==> config.mk <==
export PLATFORM = asap7
export DESIGN_NAME = mem_port_arbiter_flat
export DESIGN_NICKNAME = d
export VERILOG_FILES = /design/src/rtl/mem_port_arbiter_if.sv /design/src/rtl/mem_port_arbiter.sv /design/src/flat_wrapper.sv
export SDC_FILE = /design/constraint.sdc
export NUM_CORES = 1
export LEC_CHECK = 0
export ABC_AREA = 1
export BUFFER_PORTS_ARGS = -buffer_cell BUFx4_ASAP7_75t_R
export CAP_MARGIN = 20
export CORE_MARGIN = 0.5
export CORE_UTILIZATION = 30
export CORNER = TC
export CTS_CLUSTER_DIAMETER = 15
export DETAILED_ROUTE_END_ITERATION = 7
export PLACE_DENSITY = 0.59
export SYNTH_ARGS = -nofsm -noshare
export SYNTH_HDL_FRONTEND = slang
export SYNTH_SLANG_ARGS = --single-unit
export TNS_END_PERCENT = 1
==> constraint.sdc <==
# times in ps, capacitances in fF
create_clock -name clk -period 290 [get_ports clk]
set_input_delay 58 -clock clk [delete_from_list [all_inputs] [get_ports clk]]
set_output_delay 58 -clock clk [all_outputs]
set_load 0.5 [all_outputs]
==> src/rtl/mem_port_arbiter_if.sv <==
// Requester and memory-side signal bundle for mem_port_arbiter.
// slave = arbiter view, master = pipeline/memory environment view.
interface mem_port_arbiter_if #(
  parameter int ADDR_W = 32,
  parameter int DATA_W = 32
);
  logic              if_req;
  logic [ADDR_W-1:0] if_addr;
  logic              if_gnt;
  logic              if_rvalid;
  logic [DATA_W-1:0] if_rdata;

  logic              d_req;
  logic              d_we;
  logic [ADDR_W-1:0] d_addr;
  logic [DATA_W-1:0] d_wdata;
  logic              d_gnt;
  logic              d_rvalid;
  logic [DATA_W-1:0] d_rdata;

  logic              mem_en;
  logic              mem_we;
  logic [ADDR_W-1:0] mem_addr;
  logic [DATA_W-1:0] mem_wdata;
  logic [DATA_W-1:0] mem_rdata;

  logic              busy;

  modport slave (
    input  if_req, if_addr, d_req, d_we, d_addr, d_wdata, mem_rdata,
    output if_gnt, if_rvalid, if_rdata, d_gnt, d_rvalid, d_rdata,
           mem_en, mem_we, mem_addr, mem_wdata, busy
  );

  modport master (
    output if_req, if_addr, d_req, d_we, d_addr, d_wdata, mem_rdata,
    input  if_gnt, if_rvalid, if_rdata, d_gnt, d_rvalid, d_rdata,
           mem_en, mem_we, mem_addr, mem_wdata, busy
  );
endinterface

==> src/rtl/mem_port_arbiter.sv <==
// Shares one single-port memory between fetch and load/store: grant, issue, wait MEM_LAT, respond.
// Optional fetch anti-starvation guard enabled by defining MEM_ARB_STARVE_GUARD_EN.
module mem_port_arbiter #(
  parameter int ADDR_W     = 32,
  parameter int DATA_W     = 32,
  parameter int MEM_LAT    = 2,
  parameter int STARVE_MAX = 4
) (
  input  logic               clk,
  input  logic               rst_n,
  mem_port_arbiter_if.slave  bus
);

  localparam int CNT_W = $clog2(MEM_LAT + 1);
  localparam logic [CNT_W-1:0] CNT_LOAD = CNT_W'(MEM_LAT - 1);

  typedef enum logic [1:0] {IDLE, ISSUE, WAIT, RESP} state_t;

  typedef struct packed {
    logic              own_d;
    logic              we;
    logic [ADDR_W-1:0] addr;
    logic [DATA_W-1:0] wdata;
  } acc_t;

  state_t            state;
  acc_t              acc;
  logic [CNT_W-1:0]  cnt;
  logic              mem_en_q, busy_q, if_rvalid_q, d_rvalid_q;
  logic [DATA_W-1:0] if_rdata_q, d_rdata_q;
  logic              arb_win, sel_d, sel_f, force_f;

  // Illegal parameterisations simply elaborate this empty marker block.
  if (MEM_LAT < 1 || STARVE_MAX < 1) begin : g_bad_param
  end

  // Grants are gated by reset so every output reads 0 while rst_n is low.
  assign arb_win = rst_n && (state == IDLE || state == RESP);

`ifdef MEM_ARB_STARVE_GUARD_EN
  localparam int SC_W = $clog2(STARVE_MAX + 1);
  localparam logic [SC_W-1:0] SC_MAX = SC_W'(STARVE_MAX);

  logic [SC_W-1:0] starve_cnt;

  assign force_f = bus.if_req && (starve_cnt >= SC_MAX);

  always_ff @(posedge clk or negedge rst_n) begin
    if (!rst_n) begin
      starve_cnt <= '0;
    end else if (arb_win) begin
      if (!bus.if_req || sel_f)
        starve_cnt <= '0;
      else if (sel_d && starve_cnt != SC_MAX)
        starve_cnt <= starve_cnt + 1'b1;
    end
  end
`else
  assign force_f = 1'b0;
`endif

  assign sel_d = arb_win && bus.d_req && !force_f;
  assign sel_f = arb_win && bus.if_req && !sel_d;

  always_ff @(posedge clk or negedge rst_n) begin
    if (!rst_n) begin
      state       <= IDLE;
      acc         <= '0;
      cnt         <= '0;
      mem_en_q    <= 1'b0;
      busy_q      <= 1'b0;
      if_rvalid_q <= 1'b0;
      d_rvalid_q  <= 1'b0;
      if_rdata_q  <= '0;
      d_rdata_q   <= '0;
    end else begin
      mem_en_q    <= 1'b0;
      if_rvalid_q <= 1'b0;
      d_rvalid_q  <= 1'b0;
      case (state)
        IDLE, RESP: begin
          if (sel_d || sel_f) begin
            acc.own_d <= sel_d;
            acc.we    <= sel_d & bus.d_we;
            acc.addr  <= sel_d ? bus.d_addr : bus.if_addr;
            acc.wdata <= sel_d ? bus.d_wdata : '0;
            mem_en_q  <= 1'b1;
            busy_q    <= 1'b1;
            state     <= ISSUE;
          end else begin
            state <= IDLE;
          end
        end
        ISSUE: begin
          cnt   <= CNT_LOAD;
          state <= WAIT;
        end
        WAIT: begin
          if (cnt == '0) begin
            // Stores capture too; the value is simply never consumed.
            if (acc.own_d) d_rdata_q  <= bus.mem_rdata;
            else           if_rdata_q <= bus.mem_rdata;
            d_rvalid_q  <= acc.own_d;
            if_rvalid_q <= !acc.own_d;
            busy_q      <= 1'b0;
            state       <= RESP;
          end else begin
            cnt <= cnt - 1'b1;
          end
        end
        default: state <= IDLE;
      endcase
    end
  end

  assign bus.if_gnt    = sel_f;
  assign bus.d_gnt     = sel_d;
  assign bus.if_rvalid = if_rvalid_q;
  assign bus.d_rvalid  = d_rvalid_q;
  assign bus.if_rdata  = if_rdata_q;
  assign bus.d_rdata   = d_rdata_q;
  assign bus.mem_en    = mem_en_q;
  assign bus.mem_we    = acc.we;
  assign bus.mem_addr  = acc.addr;
  assign bus.mem_wdata = acc.wdata;
  assign bus.busy      = busy_q;

endmodule
==> src/flat_wrapper.sv <==
// flat-port wrapper written by rule: the top's interface ports become plain ports
module mem_port_arbiter_flat 
#(
  parameter int ADDR_W     = 32,
  parameter int DATA_W     = 32,
  parameter int MEM_LAT    = 2,
  parameter int STARVE_MAX = 4
)
  (clk, rst_n, bus_if_req, bus_if_addr, bus_d_req, bus_d_we, bus_d_addr, bus_d_wdata, bus_mem_rdata, bus_if_gnt, bus_if_rvalid, bus_if_rdata, bus_d_gnt, bus_d_rvalid, bus_d_rdata, bus_mem_en, bus_mem_we, bus_mem_addr, bus_mem_wdata, bus_busy);
  mem_port_arbiter_if #(.ADDR_W(ADDR_W), .DATA_W(DATA_W)) bus_i ();
  input  logic clk;
  input  logic rst_n;
  input wire logic [$bits(bus_i.if_req)-1:0] bus_if_req;
  input wire logic [$bits(bus_i.if_addr)-1:0] bus_if_addr;
  input wire logic [$bits(bus_i.d_req)-1:0] bus_d_req;
  input wire logic [$bits(bus_i.d_we)-1:0] bus_d_we;
  input wire logic [$bits(bus_i.d_addr)-1:0] bus_d_addr;
  input wire logic [$bits(bus_i.d_wdata)-1:0] bus_d_wdata;
  input wire logic [$bits(bus_i.mem_rdata)-1:0] bus_mem_rdata;
  output wire logic [$bits(bus_i.if_gnt)-1:0] bus_if_gnt;
  output wire logic [$bits(bus_i.if_rvalid)-1:0] bus_if_rvalid;
  output wire logic [$bits(bus_i.if_rdata)-1:0] bus_if_rdata;
  output wire logic [$bits(bus_i.d_gnt)-1:0] bus_d_gnt;
  output wire logic [$bits(bus_i.d_rvalid)-1:0] bus_d_rvalid;
  output wire logic [$bits(bus_i.d_rdata)-1:0] bus_d_rdata;
  output wire logic [$bits(bus_i.mem_en)-1:0] bus_mem_en;
  output wire logic [$bits(bus_i.mem_we)-1:0] bus_mem_we;
  output wire logic [$bits(bus_i.mem_addr)-1:0] bus_mem_addr;
  output wire logic [$bits(bus_i.mem_wdata)-1:0] bus_mem_wdata;
  output wire logic [$bits(bus_i.busy)-1:0] bus_busy;
  assign bus_i.if_req = bus_if_req;
  assign bus_i.if_addr = bus_if_addr;
  assign bus_i.d_req = bus_d_req;
  assign bus_i.d_we = bus_d_we;
  assign bus_i.d_addr = bus_d_addr;
  assign bus_i.d_wdata = bus_d_wdata;
  assign bus_i.mem_rdata = bus_mem_rdata;
  assign bus_if_gnt = bus_i.if_gnt;
  assign bus_if_rvalid = bus_i.if_rvalid;
  assign bus_if_rdata = bus_i.if_rdata;
  assign bus_d_gnt = bus_i.d_gnt;
  assign bus_d_rvalid = bus_i.d_rvalid;
  assign bus_d_rdata = bus_i.d_rdata;
  assign bus_mem_en = bus_i.mem_en;
  assign bus_mem_we = bus_i.mem_we;
  assign bus_mem_addr = bus_i.mem_addr;
  assign bus_mem_wdata = bus_i.mem_wdata;
  assign bus_busy = bus_i.busy;
  mem_port_arbiter #(.ADDR_W(ADDR_W), .DATA_W(DATA_W), .MEM_LAT(MEM_LAT), .STARVE_MAX(STARVE_MAX)) u_core (.clk(clk), .rst_n(rst_n), .bus(bus_i));
endmodule
==> impl_metrics.yaml, run 1 <==
critical_path:
  worst-setup-path-type: "flip-flop to output pin"
  crit_path_end_kind: "output pin"
  worstPathCellList: "XOR2x2, NOR2x2, AND3x1, BUFx4f"
  worstPathRequired_ps: 232
  max_stage_delay_ps: 64
  cp.arrival_ps: 255
  start_kind: "flip-flop"
  cp.buffers_inverters: 1
  critPathSlowestCell: "DFFASRHQNx1"
  cp_max_fo: 4
  critPathTopFamily: "flip-flops"
floorplan:
  die_width_um: 19.31
  num_rows: 67
  die_height_um: 19.31
  ios: 268
  die-area_um2: 373.0
  initial_core_util: 0.3048
  core_area_um2: 330.2
pwr:
  p_leak_nw: 106.1
  total_power_w: 0.003117
  p_per_area_nw_per_um2: 21520
  irDropWorstVdd_v: 0.007118
detailed_routing:
  via_per_inst: 5.555
  dr.first_iter.drc_count: 170
  route.detailed.drc: 0
  ant_nets: 0
  drt_wl_total_um: 2260
  drt-wirelength-per-cell_um: 1.692
  num_vias: 7421
  first_pass_iters: 4
final_layout:
  fin_nets: 1322
  final_cell_area_um2: 144.8
  diodes: 0
  area_growth_pct: 43.91
  drive_above_1_share: 0.3478
global_routing:
  overflow: 0
  grt_max_degree: 139
  grt_pass1_wl_um: 3510
  grtUsageTotal: 0.07526
  grt_pass1_vias: 7065
sta:
  clock_skew_ps: 5.052
  slew_headroom: 0.3341
  worstMarginPinSlew_ps: 213.1
  setup_viol: 2
  fin_crit_sh: 1.080
  final-max-slew-violation-count: 0
  setup_ws_ps: -23.19
  fmax_mhz: 3193
  period_minus_slack_ps: 313.2
  whs_ps: 5.307
  grt_setup_unrepaired: "yes"
  finalHoldViolCount: 0
cts:
  clk_pin_slew_ps: 16
  clk_latency_ps: 83
  h-tree-depth: 4
  cts_sinks: 138
  numCtsBuffers: 17
  cts-root-buf: "BUFx4"
  cts_tree: "built"
  cts_buffer_depth: 2
placement:
  finalWeightedCongestion: 0.5591
  dp_hpwl_um: 1593
  place_area_um2: 132.0
  portBuffers: 267
logic_synthesis:
  synth_xor_area_frac: 0.001594
  yosysSeqAreaShare: 0.5198
  avgSynthCellArea_um2: 0.1338
  synth_adder_area_share: 0
  syn_inst: 752
  yosysTopAreaCell: "DFFASRHQNx1"
  netlist.area_leader.share: 0.5198
  synth_area_leaders: "DFFASRHQNx1, NOR2x1, OAI21x1"
  syn_area_um2: 100.6
  synth_ff_type: "DFFASRHQNx1"
  synth_comb_area_leader: "compound AO/OA/AOI/OAI gates"
  synthTopCellsByCount: "INVx1, DFFASRHQNx1, NOR2x1"
  synthArstFlopShare: 1.000
  yosys.area_share.simple: 0.1555
  synth_seq_cells: 138
  yosysMostFrequentCell: "INVx1"
  yosys_warnings: 1
  synth.distinct_cells: 21
  synth_compound_area_frac: 0.1721
run:
  max_cap_viol_count: 0
run_status:
  status: "finished with violations"
  violations: "setup timing"
min_path:
  worst_hold_path_type: "primary input to flip-flop"
==> final timing paths <==
path                                          start                        to  slack [ps]  cells after the start
setup / recovery                    u_core.state[0]                bus_if_gnt         -23                      4
hold / removal                      bus_d_wdata[13]  u_core.bus.mem_wdata[13]           5                      3
setup reg to reg                    u_core.state[0]   u_core.bus.if_rdata[29]           6                      7
hold reg to reg            u_core.bus.mem_wdata[23]  u_core.bus.mem_wdata[23]          56                      1
max in group asynchronous                     rst_n    u_core.bus.d_rdata[16]         207                      2
min in group asynchronous                     rst_n   u_core.bus.mem_addr[17]           7                      2
==> logic make-up after synthesis <==
family / Yosys count
buffers and inverters: 272
other: 1
AND/OR/NAND/NOR: 175
AO/OA/AOI/OAI: 165
flip-flops: 138
XOR/XNOR: 1
==> final cells by class <==
cell class | instances | area [um2]
tie | 138 | 6.036
clock buffer | 24 | 4.549
timing repair buffer | 378 | 36.39
tap | 134 | 3.907
multi-input combinational | 341 | 33.24
sequential | 138 | 52.31
inverter | 175 | 7.698
fill | 1726 | 185.4
clock inverter | 8 | 0.6853
==> placed cells by master, fill, tap and decap left out, types with 2 or more instances in the layout <==
cell | Yosys | layout
AO21x1 | 66 | 66
AOI21x1 | 32 | 32
BUFx10 | 0 | 23
NOR2x2 | 1 | 3
INVx3 | 1 | 6
BUFx4 | 0 | 267
OR3x1 | 2 | 2
DFFASRHQNx1 | 138 | 138
BUFx6f | 1 | 4
BUFx3 | 15 | 6
OAI21x1 | 67 | 67
NOR2x1 | 98 | 96
BUFx2 | 79 | 97
TIEHIx1 | 1 | 138
INVx1 | 173 | 173
INVx6 | 0 | 2
NAND2x1 | 70 | 70
BUFx8 | 0 | 4
==> tightest hold or removal path: stages <==
cell and delay (ps):
BUFx4 22, NAND2x1 13, OAI21x1 8
==> where the power goes <==
group	internal [W]	switching [W]
Sequential	0.000954	0.000107
Clock	0.000331	0.000233
Combinational	0.000788	0.000703
Total	0.00207	0.00104
==> state kept, by name (all words and copies together), names as in the netlist, 2 cells and up <==
register	cells
u_core.bus.d_rdata	32
u_core.bus.if_rdata	32
u_core.bus.mem_addr	32
u_core.bus.mem_wdata	32
u_core.cnt	2
u_core.state	2
==> through the flow <==
step                      utilization  cells  setup TNS, ps  setup slack [ps]
after CTS                      0.4338   1317         -47.36            -30.82
after detailed placement       0.3998   1204              0             22.93
final                          0.4386   1336         -32.41            -23.19
after floorplan                     -    889              0             31.08
after global routing           0.4386   1336         -89.65            -34.31
after global placement         0.3998   1204              0             26.15
==> repair_timing <==
| item | in CTS | in global routing |
|---|---|---|
| hold buffers | 78 | 18 |
| resized for setup | 3 | 5 |
| setup buffers | 3 | 1 |
| endpoints found under the hold margin | 51 | 15 |
| endpoints found under the setup margin | 2 | 13 |
| pin swaps | 2 | 2 |
==> routing by layer <==
metal,track usage,wire [um],vias up
M6,0,0,0
M2,0.1681,856,3907
M1,-,-,2899
M3,0.1391,1017,489
M4,0.04387,307,126
M7,0,0,-
M5,0.02093,79,0
Power figures use the tool's default switching activity.
==> run 2, diff against run 1 <==
--- a/config.mk
+++ b/config.mk
@@ -8,6 +8,7 @@
 export ABC_AREA = 1
 export BUFFER_PORTS_ARGS = -buffer_cell BUFx4_ASAP7_75t_R
 export CAP_MARGIN = 20
+export CORE_ASPECT_RATIO = 1.2
 export CORE_MARGIN = 0.5
 export CORE_UTILIZATION = 30
 export CORNER = TC
==> impl_metrics.yaml, run 2 (synthesis results as in run 1) <==
run_status:
  status: "finished with violations"
  violations: "setup timing"
floorplan:
  core_area_um2: 332.3
  die-area_um2: 373.2
  die_width_um: 17.72
  initial_core_util: 0.3028
  num_rows: 74
  ios: 268
  die_height_um: 21.06
sta:
  fmax_mhz: 3179
  fin_crit_sh: 1.085
  setup_ws_ps: -24.61
  period_minus_slack_ps: 314.6
  clock_skew_ps: 4.213
  final-max-slew-violation-count: 0
  worstMarginPinSlew_ps: 169.4
  finalHoldViolCount: 0
  setup_viol: 2
  slew_headroom: 0.4706
  grt_setup_unrepaired: "yes"
final_layout:
  mostFrequentLayoutCells: "BUFx4, INVx1, DFFASRHQNx1, TIEHIx1, BUFx2"
  area_growth_pct: 44.16
  diodes: 0
  final_util: 0.4366
  drive_above_1_share: 0.3455
  mostFrequentLayoutCell: "BUFx4"
  fin_nets: 1325
cts:
  clk_pin_slew_ps: 15
  cts_sinks: 138
  cts-root-buf: "BUFx4"
  cts_buffer_depth: 2
  clk_latency_ps: 83
  numCtsBuffers: 17
  h-tree-depth: 4
  cts_tree: "built"
run:
  max_cap_viol_count: 0
detailed_routing:
  ant_nets: 0
  m3_wirelength_um: 1030
  num_vias: 7465
  drt-wirelength-per-cell_um: 1.629
  drt_wl_total_um: 2197
  first_pass_iters: 3
  wl_m2_um: 833
  dr_wl_m4_um: 245
  via_per_inst: 5.534
  dr.first_iter.drc_count: 149
  route.detailed.drc: 0
pwr:
  irDropWorstVdd_v: 0.007634
  p_leak_nw: 106.0
  p_per_area_nw_per_um2: 21340
global_routing:
  grt_max_degree: 139
  grt_pass1_wl_um: 3509
  overflow: 0
  grt_pass1_vias: 7261
  grtUsageTotal: 0.07406
placement:
  place_ws_ps: 24.41
  finalWeightedCongestion: 0.5441
  dp_hpwl_um: 1566
  portBuffers: 267
min_path:
  worst_hold_path_type: "primary input to async pin"
critical_path:
  cp_max_fo: 3
  crit_path_end_kind: "output pin"
  worstPathRequired_ps: 232
  cp.arrival_ps: 257
  worst-setup-path-type: "flip-flop to output pin"
  start_kind: "flip-flop"
## run 2: changes by cell type in the layout (fill, tap and decap cells not counted), sizes merged
cell and delta:
INV -8, BUF +7
## run 2: what timing repair did
| action | in CTS | in global routing |
|---|---|---|
| endpoints found under the setup margin | 2 | 5 |
| setup buffers | 2 | 2 |
| gates resized for setup | 3 | 3 |
| endpoints found under the hold margin | 64 | 6 |
| hold buffers | 90 | 7 |
| pin swaps | 2 | 2 |
## run 2: layout make-up
| type | count | area [um2] |
|---|---|---|
| Tap cell | 148 | 4.316 |
| Multi-Input combinational cell | 341 | 33.13 |
| Inverter | 175 | 7.698 |
| Fill cell | 1673 | 187.2 |
| Clock buffer | 28 | 5.001 |
| Sequential cell | 138 | 52.31 |
| Tie cell | 138 | 6.036 |
| Timing Repair Buffer | 381 | 36.58 |
## run 2: critical path, cell delays in order, from the launching register on
cell	delay, ps
DFFASRHQNx1	67
XOR2x2	52
NOR2x2	14
AND3x1	20
BUFx4f	18
## run 2: final timing paths
path / from / to / slack, ps / cells past startpoint
setup / recovery: u_core.state[0] / bus_if_gnt / -25 / 4
hold / removal: rst_n / u_core.bus.mem_addr[8] / 13 / 2
setup reg to reg: u_core.state[0] / u_core.bus.if_rdata[10] / 15 / 7
hold reg to reg: u_core.bus.mem_wdata[23] / u_core.bus.mem_wdata[23] / 56 / 1
max in group asynchronous: rst_n / u_core.bus.d_rdata[22] / 222 / 2
min in group clk: bus_d_addr[21] / u_core.bus.mem_addr[21] / 18 / 4
## run 2: through the flow
stage	total power (W)	hold slack, ps	cell area [um2]	instances	setup TNS, ps
finish	0.003096	12.52	145.1	1349	-37.23
global route	0.003230	7.069	145.1	1349	-65.04
CTS	0.003118	0.02717	144.3	1340	-57.55
detailed placement	0.002532	56.58	132.5	1220	0
global placement	0.002523	56.46	132.5	1220	0
floorplan	0.002032	36.84	106.6	889	0
## run 2: layer usage
metal,global-route usage,share of wire,vias up
M5,0.02362,0.040,0
M6,0,0,0
M2,0.1571,0.38,3994
M3,0.1426,0.47,436
M1,-,-,2901
M7,0,0,-
M4,0.04240,0.11,134
## run 2: power breakdown
part	switching (W)	leakage (nW)	internal, W
Sequential	0.000108	23.7	0.000955
Combinational	0.000696	75.1	0.000784
Clock	0.000207	7.25	0.000345
